<file path="src/rtl/uart_mmio_ctrl_pkg.sv">
// uart_mmio_ctrl_pkg: register offsets, CON bit positions and FSM encodings shared by the UART controller.
package uart_mmio_ctrl_pkg;
  localparam logic [1:0] UART_TXD = 2'd0;
  localparam logic [1:0] UART_RXD = 2'd1;
  localparam logic [1:0] UART_CON = 2'd2;
  localparam int CON_RX_VALID  = 0;
  localparam int CON_TX_BUSY   = 1;
  localparam int CON_OVERRUN   = 2;
  localparam int CON_FRAME_ERR = 3;
  localparam int CON_TX_LOST   = 4;
  localparam int CON_IRQ_EN    = 5;
  typedef enum logic [1:0] {RX_IDLE, RX_START, RX_DATA, RX_STOP} rx_state_e;
  typedef enum logic [1:0] {TX_IDLE, TX_START, TX_DATA, TX_STOP} tx_state_e;
endpackage

</file>
<file path="src/rtl/uart_rx_fifo.sv">
// uart_rx_fifo: small receive byte FIFO; a push while full is accepted only if a pop frees a slot that cycle.
module uart_rx_fifo
  import uart_mmio_ctrl_pkg::*;
#(
  parameter int DEPTH = 4
) (
  input  logic       clk,
  input  logic       rst,
  input  logic       push,
  input  logic [7:0] din,
  input  logic       pop,
  output logic [7:0] head,
  output logic       full,
  output logic       empty
);
  localparam int AW = $clog2(DEPTH);
  logic [7:0]    mem_q [DEPTH];
  logic [AW-1:0] wr_ptr_q, wr_ptr_d, rd_ptr_q, rd_ptr_d;
  logic [AW:0]   cnt_q, cnt_d;
  logic          do_push, do_pop;
  assign full  = cnt_q == (AW+1)'(DEPTH);
  assign empty = cnt_q == '0;
  assign head  = mem_q[rd_ptr_q];
  always_comb begin
    do_pop   = pop & ~empty;
    do_push  = push & (~full | do_pop);
    wr_ptr_d = wr_ptr_q + AW'(do_push);
    rd_ptr_d = rd_ptr_q + AW'(do_pop);
    cnt_d    = cnt_q + (AW+1)'(do_push) - (AW+1)'(do_pop);
  end
  always_ff @(posedge clk or posedge rst)
    if (rst) begin
      wr_ptr_q <= '0;
      rd_ptr_q <= '0;
      cnt_q    <= '0;
    end else begin
      wr_ptr_q <= wr_ptr_d;
      rd_ptr_q <= rd_ptr_d;
      cnt_q    <= cnt_d;
    end
  always_ff @(posedge clk)
    if (do_push) mem_q[wr_ptr_q] <= din;
endmodule

</file>
<file path="src/rtl/uart_mmio_ctrl.sv">
// uart_mmio_ctrl: memory-mapped 8N1 UART with TXD/RXD/CON registers, RX byte FIFO, sticky error flags and irq.
module uart_mmio_ctrl
  import uart_mmio_ctrl_pkg::*;
#(
  parameter int CLK_HZ     = 100_000_000,
  parameter int BAUD       = 9600,
  parameter int FIFO_DEPTH = 4
) (
  input  logic        SystemClk,
  input  logic        reset,
  input  logic [1:0]  addr,
  input  logic        wr_en,
  input  logic        rd_en,
  input  logic [31:0] wdata,
  output logic [31:0] rdata,
  input  logic        RX,
  output logic        TX,
  output logic        irq
);
  localparam int CPB = CLK_HZ / BAUD;
  localparam int CW  = $clog2(CPB);
  localparam logic [CW-1:0] BIT_END  = CW'(CPB - 1);
  localparam logic [CW-1:0] HALF_END = CW'(CPB / 2 - 1);
  tx_state_e     tx_state_q, tx_state_d;
  logic [CW-1:0] tx_cnt_q, tx_cnt_d;
  logic [3:0]    tx_bits_q, tx_bits_d;
  logic [7:0]    tx_sh_q, tx_sh_d;
  logic          tx_q, tx_d, tx_lost_q, tx_lost_d;
  rx_state_e     rx_state_q, rx_state_d;
  logic [CW-1:0] rx_cnt_q, rx_cnt_d;
  logic [3:0]    rx_bits_q, rx_bits_d;
  logic [7:0]    rx_sh_q, rx_sh_d;
  logic          rx_s1_q, rx_s2_q, rx_prev_q;
  logic          overrun_q, overrun_d, frame_err_q, frame_err_d;
  logic          irq_en_q, irq_en_d, irq_q, irq_d;
  logic          tx_wr, con_wr, rx_pop, rx_push, fe_set, tx_busy, tx_tick, rx_tick;
  logic          fifo_full, fifo_empty;
  logic [7:0]    fifo_head;
  logic [31:0]   con;
  assign tx_wr   = wr_en & (addr == UART_TXD);
  assign con_wr  = wr_en & (addr == UART_CON);
  assign rx_pop  = rd_en & (addr == UART_RXD);
  assign tx_busy = tx_state_q != TX_IDLE;
  assign tx_tick = tx_cnt_q == BIT_END;
  assign rx_tick = rx_cnt_q == BIT_END;
  assign TX      = tx_q;
  assign irq     = irq_q;
  uart_rx_fifo #(.DEPTH(FIFO_DEPTH)) u_fifo (
    .clk  (SystemClk),
    .rst  (reset),
    .push (rx_push),
    .din  (rx_sh_q),
    .pop  (rx_pop),
    .head (fifo_head),
    .full (fifo_full),
    .empty(fifo_empty)
  );
  always_comb begin
    tx_state_d = tx_state_q;
    tx_cnt_d   = tx_state_q == TX_IDLE ? '0 : (tx_tick ? '0 : tx_cnt_q + 1'b1);
    tx_bits_d  = tx_bits_q;
    tx_sh_d    = tx_sh_q;
    tx_d       = tx_q;
    unique case (tx_state_q)
      TX_IDLE:
        if (tx_wr) begin
          tx_state_d = TX_START;
          tx_d       = 1'b0;
          tx_sh_d    = wdata[7:0];
        end
      TX_START:
        if (tx_tick) begin
          tx_state_d = TX_DATA;
          tx_d       = tx_sh_q[0];
          tx_sh_d    = tx_sh_q >> 1;
          tx_bits_d  = 4'd1;
        end
      TX_DATA:
        if (tx_tick) begin
          tx_state_d = tx_bits_q == 4'd8 ? TX_STOP : TX_DATA;
          tx_d       = tx_bits_q == 4'd8 ? 1'b1 : tx_sh_q[0];
          tx_sh_d    = tx_sh_q >> 1;
          tx_bits_d  = tx_bits_q == 4'd8 ? tx_bits_q : tx_bits_q + 4'd1;
        end
      TX_STOP:
        if (tx_tick) tx_state_d = TX_IDLE;
    endcase
  end
  // Sampling runs on the synchronised line; START waits half a bit so later samples land mid-bit.
  always_comb begin
    rx_state_d = rx_state_q;
    rx_cnt_d   = rx_state_q == RX_IDLE ? '0 : rx_cnt_q + 1'b1;
    rx_bits_d  = rx_bits_q;
    rx_sh_d    = rx_sh_q;
    rx_push    = 1'b0;
    fe_set     = 1'b0;
    unique case (rx_state_q)
      RX_IDLE:
        if (rx_prev_q & ~rx_s2_q) rx_state_d = RX_START;
      RX_START:
        if (rx_cnt_q == HALF_END) begin
          rx_state_d = rx_s2_q ? RX_IDLE : RX_DATA;
          rx_cnt_d   = '0;
          rx_bits_d  = '0;
        end
      RX_DATA:
        if (rx_tick) begin
          rx_cnt_d   = '0;
          rx_sh_d    = {rx_s2_q, rx_sh_q[7:1]};
          rx_bits_d  = rx_bits_q + 4'd1;
          rx_state_d = rx_bits_q == 4'd7 ? RX_STOP : RX_DATA;
        end
      RX_STOP:
        if (rx_tick) begin
          rx_state_d = RX_IDLE;
          rx_push    = rx_s2_q;
          fe_set     = ~rx_s2_q;
        end
    endcase
  end
  always_comb begin
    tx_lost_d   = (tx_lost_q & ~(con_wr & wdata[CON_TX_LOST])) | (tx_wr & tx_busy);
    overrun_d   = (overrun_q & ~(con_wr & wdata[CON_OVERRUN])) | (rx_push & fifo_full & ~rx_pop);
    frame_err_d = (frame_err_q & ~(con_wr & wdata[CON_FRAME_ERR])) | fe_set;
    irq_en_d    = con_wr ? wdata[CON_IRQ_EN] : irq_en_q;
    irq_d       = irq_en_q & (~fifo_empty | overrun_q | frame_err_q);
    con         = {26'b0, irq_en_q, tx_lost_q, frame_err_q, overrun_q, tx_busy, ~fifo_empty};
    rdata       = addr == UART_CON ? con :
                  (addr == UART_RXD && !fifo_empty) ? {24'b0, fifo_head} : 32'b0;
  end
  always_ff @(posedge SystemClk or posedge reset)
    if (reset) begin
      tx_state_q  <= TX_IDLE;
      tx_cnt_q    <= '0;
      tx_bits_q   <= '0;
      tx_sh_q     <= '0;
      tx_q        <= 1'b1;
      tx_lost_q   <= 1'b0;
      rx_state_q  <= RX_IDLE;
      rx_cnt_q    <= '0;
      rx_bits_q   <= '0;
      rx_sh_q     <= '0;
      rx_s1_q     <= 1'b1;
      rx_s2_q     <= 1'b1;
      rx_prev_q   <= 1'b1;
      overrun_q   <= 1'b0;
      frame_err_q <= 1'b0;
      irq_en_q    <= 1'b0;
      irq_q       <= 1'b0;
    end else begin
      tx_state_q  <= tx_state_d;
      tx_cnt_q    <= tx_cnt_d;
      tx_bits_q   <= tx_bits_d;
      tx_sh_q     <= tx_sh_d;
      tx_q        <= tx_d;
      tx_lost_q   <= tx_lost_d;
      rx_state_q  <= rx_state_d;
      rx_cnt_q    <= rx_cnt_d;
      rx_bits_q   <= rx_bits_d;
      rx_sh_q     <= rx_sh_d;
      rx_s1_q     <= RX;
      rx_s2_q     <= rx_s1_q;
      rx_prev_q   <= rx_s2_q;
      overrun_q   <= overrun_d;
      frame_err_q <= frame_err_d;
      irq_en_q    <= irq_en_d;
      irq_q       <= irq_d;
    end
endmodule
</file>
<file path="config.mk">
export PLATFORM = asap7
export DESIGN_NAME = uart_mmio_ctrl
export DESIGN_NICKNAME = d
export VERILOG_FILES = /design/src/rtl/uart_mmio_ctrl_pkg.sv /design/src/rtl/uart_rx_fifo.sv /design/src/rtl/uart_mmio_ctrl.sv
export SDC_FILE = /design/constraint.sdc
export NUM_CORES = 1
export LEC_CHECK = 0
export ABC_AREA = 0
export BUFFER_PORTS_ARGS = -buffer_cell BUFx2_ASAP7_75t_R
export CORE_MARGIN = 2
export CORE_UTILIZATION = 45
export CORNER = BC
export CTS_CLUSTER_DIAMETER = 8
export DETAILED_ROUTE_END_ITERATION = 8
export GPL_ROUTABILITY_DRIVEN = 1
export GPL_TIMING_DRIVEN = 1
export HOLD_SLACK_MARGIN = 8.0
export PLACE_DENSITY = 0.63
export SLEW_MARGIN = 20
export SYNTH_ARGS = -nofsm -noshare
export SYNTH_HDL_FRONTEND = slang
export SYNTH_SLANG_ARGS = --single-unit
</file>
<file path="constraint.sdc">
# times in ps, capacitances in fF
create_clock -name SystemClk -period 660 [get_ports SystemClk]
set_clock_uncertainty 10 [all_clocks]
set_input_delay 33 -clock SystemClk [delete_from_list [all_inputs] [get_ports SystemClk]]
set_output_delay 33 -clock SystemClk [all_outputs]
set_load 2 [all_outputs]
</file>
==> results of run 1 <==
==> critical path, delay by kind of cell, from the launching register on <==
| family | cells | cell delay (ps) |
|---|---|---|
| fa+ha+maj | 1 | 15 |
| xor+xnor | 2 | 45 |
| flops | 1 | 57 |
| simple gates | 5 | 228 |
==> placed cells by master, fill, tap and decap left out, types with 2 or more instances in the layout <==
| master | count |
|---|---|
| AO32x1 | 7 |
| AO21x1 | 23 |
| DFFHQNx1 | 32 |
| OR2x2 | 14 |
| OA21x2 | 50 |
| OR5x1 | 8 |
| NAND2x1 | 52 |
| INVx4 | 3 |
| INVx1 | 52 |
| OR3x1 | 25 |
| TIELOx1 | 24 |
| XOR2x2 | 7 |
| AND4x1 | 4 |
| AND5x1 | 4 |
| OAI21x1 | 14 |
| BUFx4 | 9 |
| AOI21x1 | 40 |
| OA211x2 | 15 |
| TIEHIx1 | 72 |
| NAND3x1 | 2 |
| AND5x2 | 4 |
| DFFASRHQNx1 | 72 |
| NOR2x1 | 12 |
| AND3x1 | 35 |
| OR4x1 | 14 |
| AND2x2 | 23 |
| AO31x2 | 2 |
| BUFx2 | 55 |
| XNOR2x2 | 9 |
| INVx5 | 2 |
==> cell families (layout without fill, tap and decap cells) <==
group / after synthesis / in the layout
compound gates: 155 / 155
xor+xnor: 17 / 17
fa+ha+maj: 1 / 1
buf+inv: 107 / 125
flops: 104 / 104
other cells: 2 / 96
simple gates: 198 / 198
==> power by group through the flow <==
stage,registers (mW),clock network [mW],logic (mW)
6_report,0.188,0.137,0.0485
5_1_grt,0.189,0.146,0.0515
4_1_cts,0.188,0.140,0.0479
3_5_place_dp,0.194,0,0.0438
3_3_place_gp,0.194,0,0.0437
2_1_floorplan,0.190,0,0.0467
==> layer usage <==
layer	track usage, %	vias up	part of all wire, %
M7	0	-	0
M6	0	0	0
M5	1.186	0	1.5
M4	1.946	26	7.6
M3	11.61	252	48
M2	15.26	3124	43
M1	-	2098	-
==> final cells by class <==
class	count	share of cell area [%]
Clock inverter	5	0.5138
Multi-Input combinational cell	371	42.90
Inverter	53	2.569
Tap cell	98	3.147
Tie cell	96	4.624
Clock buffer	11	1.397
Sequential cell	104	40.33
Timing Repair Buffer	56	4.512
==> worst paths after layout <==
| kind | to | from | cells after the start |
|---|---|---|---|
| max | u_fifo.cnt_q[2] | rx_cnt_q[0] | 8 |
| min | tx_sh_q[7] | wdata[7] | 5 |
| max reg2reg | u_fifo.cnt_q[2] | rx_cnt_q[0] | 8 |
| min reg2reg | rx_s2_q | rx_s1_q | 1 |
| max in group asynchronous | rx_s2_q | reset | 7 |
| min in group asynchronous | rx_s1_q | reset | 6 |
==> through the flow <==
stage,worst slack (ps),instance area (µm²),instances,total power [mW]
CTS,285.0,90.59,791,0.3758
global placement,292.9,86.81,747,0.2381
floorplan,392.5,86.14,678,0.2364
global route,276.7,90.80,794,0.3859
finish,285.1,90.80,794,0.3733
detailed placement,290.8,86.81,747,0.2383
==> registers in the layout (all words and copies together) (netlist names), 2 cells and up <==
| signal | cells |
|---|---|
| rx_bits_q | 4 |
| rx_cnt_q | 14 |
| rx_sh_q | 8 |
| rx_state_q | 2 |
| tx_bits_q | 4 |
| tx_cnt_q | 14 |
| tx_sh_q | 8 |
| tx_state_q | 2 |
| u_fifo.cnt_q | 3 |
| u_fifo.mem_q | 32 |
| u_fifo.rd_ptr_q | 2 |
| u_fifo.wr_ptr_q | 2 |
==> what timing repair did <==
action                                  CTS  global route
endpoints found under the setup margin    0             0
hold buffers                             28             3
setup buffers                             0             0
endpoints found under the hold margin    35             3
gates resized for setup                   0             0
==> reports/qor.yml, run 1 <==
status: "complete, no violations"
yosysMostFrequentCell: "DFFASRHQNx1"
wl_m2_um: 657
crit_arrival_ps: 403
fin_hold_ws_ps: 10.93
utilization_pct: 51.04
p_per_area_nw_per_um2: 4111
cts_root_buffer: "BUFx4"
post-dp-hpwl_um: 1080
numCtsBuffers: 9
synth-adder-area-share_pct: 0.2488
synthTopCellsByArea: "DFFASRHQNx1 33%, DFFHQNx1 11%, OA21x2 6.2%"
synthSimpleGateAreaFrac_pct: 23.12
synth_xor_area_share_pct: 3.342
syn_avg_cell_area_um2: 0.1405
ys_seq_elements: 104
intPower_mw: 0.2523
synth_ff_type: "DFFASRHQNx1"
regToRegSetupSlack_ps: 285
die-area_um2: 306.3
fin_setup_tns_ps: 0
initial_utilization_pct: 46.11
p_leak_nw: 48.75
yosys.area.top_type: "DFFASRHQNx1"
dr_wl_m4_um: 115
nFillCells: 947
core_um2: 177.9
cap_violations: 0
slew_headroom_pct: 43.07
slowest_stage: "OR5x1"
diodes: 0
regArea_um2: 36.63
drt_first_pass_iters: 4
cp.required_ps: 688
grt_pass1_vias: 5054
syn_area_um2: 82.03
rows: 49
avgViaCountPerCell: 6.927
p_clk_share_pct: 36.7
wl_um: 1523
crit_chain: "OR4x1 > OR3x1 > OR5x1 > OR3x1 > NOR2x1 > FAx1 > XNOR2x2 > XNOR2x2"
grt_first_pass_wirelength_um: 2505
p_sw_share_pct: 32.40
drv_slew: 0
drc_errors: 0
cp_max_fo: 34
synth_compound_area_share_pct: 20.78
worstSetupEndpointType: "flop"
vias: 5500
finalSetupViolCount: 0
synthCells: 584
die_w_um: 17.50
rsz0062_at_grt: "false"
max_stage_delay_ps: 92
grt_overflow: 0
yosysWarnings: 1
switchingPower_mw: 0.1209
first_iter_violations: 114
synthToLayoutAreaGrowth_pct: 10.70
synth_cell_type_count: 36
ys_seq_area_share_pct: 44.65
nets: 731
hp-class: "in -> reg"
clock_path_buffers: 2
synth_comb_area_leader: "simple AND/OR/NAND/NOR gates"
multi_input_area_um2: 38.96
wl_m3_um: 727
p_seq_share_pct: 50.3
grt_max_degree: 54
grt_use_total_pct: 6.143
antenna_left: 0
cts_tree: "done"
fmaxAchievable_ghz: 2.667
start_kind: "flop"
die_h_um: 17.50
io_pins: 73
clock_latency_ps: 51
synth_common_cells: "72 x DFFASRHQNx1, 53 x INVx1, 52 x NAND2x1, 51 x BUFx2, 50 x OA21x2"
place_congestion: 0.5565
wl_per_cell_um: 1.918
combPwrFrac_pct: 13.0
period_minus_slack_ps: 374.9
numPortBuffers: 24
path_class: "reg -> reg"
synth_top_area_share_pct: 33.27
cts.sinks: 104
h-tree-depth: 3
worst_slew_pin_slew_ps: 182.2
layout-drive-gt1-share_pct: 28.30
async_flop_share_pct: 69.23
cts.clk_slew.worst_paths_ps: 22
power.ir.vdd_worst_mv: 1.259
fin_crit_sh_pct: 56.81
finalHoldViolCount: 0
Power figures use the tool's default switching activity.
==> run 2, diff against run 1 <==
Settings changed: ABC_AREA 0 to 1, PLACE_DENSITY 0.63 to 0.65.
Clock period 660 ps to 323 ps, I/O delays scaled along.
==> reports/qor.yml, run 2 <==
synthSimpleGateAreaFrac_pct: 32.00  # +8.9 points
cap_violations: 0  # unchanged
top_regs: "u_fifo.mem_q (32), rx_cnt_q (14), tx_cnt_q (14)"
die_w_um: 18.35  # +4.9%
grt_overflow: 0  # unchanged
synth_top_area_share_pct: 29.43  # -3.8 points
first_iter_violations: 149  # +31%
die_h_um: 18.35  # +4.9%
worstHoldPathCells: 6  # +1
cp.required_ps: 297  # -391 ps
fin_crit_sh_pct: 88.92
synth_compound_area_share_pct: 16.15  # -4.6 points
ys_seq_area_share_pct: 39.50  # -5.2 points
synth_ff_type: "DFFASRHQNx1"
vias: 5816  # +5.7%
die-area_um2: 336.9  # +10%
finalSetupViolCount: 0  # unchanged
grt_max_degree: 33  # -39%
clock_latency_ps: 51  # about the same
synth-adder-area-share_pct: 0.2201  # -0.029 points
rows: 52  # +6.1%
hp-class: "in -> reg"
utilization_pct: 51.37  # +0.32 points
power.ir.vdd_worst_mv: 3.084  # +150%
multi_input_area_um2: 47.09  # +21%
finalHoldViolCount: 0  # unchanged
layout-drive-gt1-share_pct: 22.87  # -5.4 points
min_from: "RX"
worst_slew_pin_slew_ps: 135.7  # -46.45 ps
drt_first_pass_iters: 3  # -1
p_per_area_nw_per_um2: 10310  # +150%
synthTopCellsByArea: "DFFASRHQNx1 29%, DFFHQNx1 10%, NAND3x1 7.6%"
antenna_left: 0  # unchanged
core_um2: 200.2  # +13%
drc_errors: 0  # unchanged
synth_comb_area_leader: "simple AND/OR/NAND/NOR gates"
final_cell_mix: "97 x INVx1, 72 x DFFASRHQNx1, 72 x TIEHIx1"
cts.sinks: 104  # unchanged
yosys.area.top_type: "DFFASRHQNx1"
regToRegSetupSlack_ps: 68  # -217 ps
fin_ws_ps: 35.79  # -249.3 ps
post-dp-hpwl_um: 1182  # +9.5%
fmaxAchievable_ghz: 3.482
syn_area_um2: 92.73  # +13%
wl_m2_um: 633  # -3.7%
power_mw: 1.060  # +180%
wl_m3_um: 843  # +16%
initial_utilization_pct: 46.33  # +0.22 points
cts_root_buffer: "BUFx4"
wl_um: 1616  # +6.1%
h-tree-depth: 3  # unchanged
start_kind: "flop"
grt_pass1_vias: 5651  # +12%
clock_path_buffers: 2  # unchanged
postCtsSetupBuffers: 0  # unchanged
wl_per_cell_um: 1.770  # -7.7%
grt_use_total_pct: 5.987  # -0.16 points
ys_seq_elements: 104  # unchanged
rr_startpoint: "u_fifo.cnt_q[1]"
synthCells: 670  # +15%
largest_register: "u_fifo.mem_q"
p_leak_nw: 52.63  # +8.0%
cp_max_fo: 19  # -44%
synth_cell_type_count: 38  # +5.6%
reg2reg_depth: 7  # -1
io_pins: 73  # unchanged
cts_tree: "done"
synthToLayoutAreaGrowth_pct: 10.88
period_minus_slack_ps: 287.2
status: "complete, no violations"
cts.clk_slew.worst_paths_ps: 23  # about the same
crit_arrival_ps: 261  # -142 ps
diodes: 0  # unchanged
avgViaCountPerCell: 6.370  # -8.0%
drv_slew: 0  # unchanged
holdPathEnd: "rx_s1_q"
numPortBuffers: 24  # unchanged
grt_first_pass_wirelength_um: 2695  # +7.6%
regArea_um2: 36.63  # unchanged
nFillCells: 1044  # +10%
nets: 844  # +15%
slew_headroom_pct: 57.58  # +15 points
place_congestion: 0.5458  # -1.9%
syn_avg_cell_area_um2: 0.1384  # -1.5%
largest_reg_flops: 32  # unchanged
final_common_cell: "INVx1"
path_class: "reg -> out"
reg2reg_to: "u_fifo.cnt_q[2]"
fin_setup_tns_ps: 0  # unchanged
rsz0062_at_grt: "false"
worstSetupEndpointType: "output pin"
synth_common_cells: "98 x INVx1, 72 x DFFASRHQNx1, 65 x NAND2x1, 56 x NOR2x1, 53 x AO21x1"
pre_cts_ws_ps: 69.57  # -221.3 ps
synth_xor_area_share_pct: 2.421  # -0.92 points
yosysMostFrequentCell: "INVx1"
dr_wl_m4_um: 89  # -23%
yosysWarnings: 1  # unchanged
async_flop_share_pct: 69.23  # unchanged
numCtsBuffers: 9  # unchanged
-- run 2: cell count changes after synthesis, moves of 18 or more --
cell	previous run	this run
NOR2x1	12	56
OR3x1	25	0
NAND3x1	2	44
BUFx2	51	33
AOI21x1	40	14
AO21x1	23	53
OAI21x1	14	51
INVx1	53	98
OA21x2	50	13
NAND2x2	0	27
-- run 2: cell families after synthesis --
group                      after synthesis
other                                    2
and+or+nand+nor                        258
AOI/OAI and AO/OA                      143
DFF                                    104
buffers and inverters                  148
adders and majority gates                1
xor gates and xnor gates                14
-- run 2: layout make-up --
cell class	count	area share (%)
multi-input cells	416	45.80
flip-flops and latches	104	35.62
repair buffers	74	5.374
inverters	103	4.481
tie cells	96	4.084
well taps	104	2.950
clock buffers	9	0.8934
clock inverters	7	0.7941
-- run 2: repair_timing --
item	CTS	global route
endpoints found under the hold margin	46	1
gates resized for setup	0	0
hold buffers	44	1
-- run 2: power by group --
part	total (mW)	leakage [nW]	internal, mW	switching (mW)
logic	0.356	38.6	0.167	0.189
clock network	0.258	1.14	0.0817	0.176
registers	0.447	12.9	0.408	0.0390
-- run 2: layer usage --
layer  GRT usage [%]  part of all wire [%]
M2             13.38                    39
M3             12.70                    52
M4             1.170                   5.5
M5             1.698                   3.1
M6                 0                     0
M7                 0                     0
-- run 2: critical path, stage by stage, from the launching register on --
cell	delay, ps
DFFASRHQNx1	42
BUFx3	25
INVx1	50
OA21x2	33
AO32x1	23
AO22x1	20
BUFx2	16
-- run 2: worst max path at each step --
stage	slack, ps	startpoint	end
detailed placement	70	u_fifo.cnt_q[1]	u_fifo.cnt_q[2]
floorplan	84	u_fifo.cnt_q[1]	u_fifo.cnt_q[2]
global route	23	u_fifo.rd_ptr_q[0]	rdata[0]
CTS	33	u_fifo.rd_ptr_q[0]	rdata[0]
finish	36	u_fifo.rd_ptr_q[0]	rdata[0]
global placement	74	u_fifo.cnt_q[1]	u_fifo.cnt_q[2]
-- run 2: metrics by stage --
stage	hold WS, ps	cell area (µm²)	cells
after floorplan	-3.822	96.84	764
after global placement	7.407	97.80	852
after detailed placement	7.665	97.80	852
after CTS	8.403	102.7	912
after global routing	9.326	102.8	913
final	10.94	102.8	913
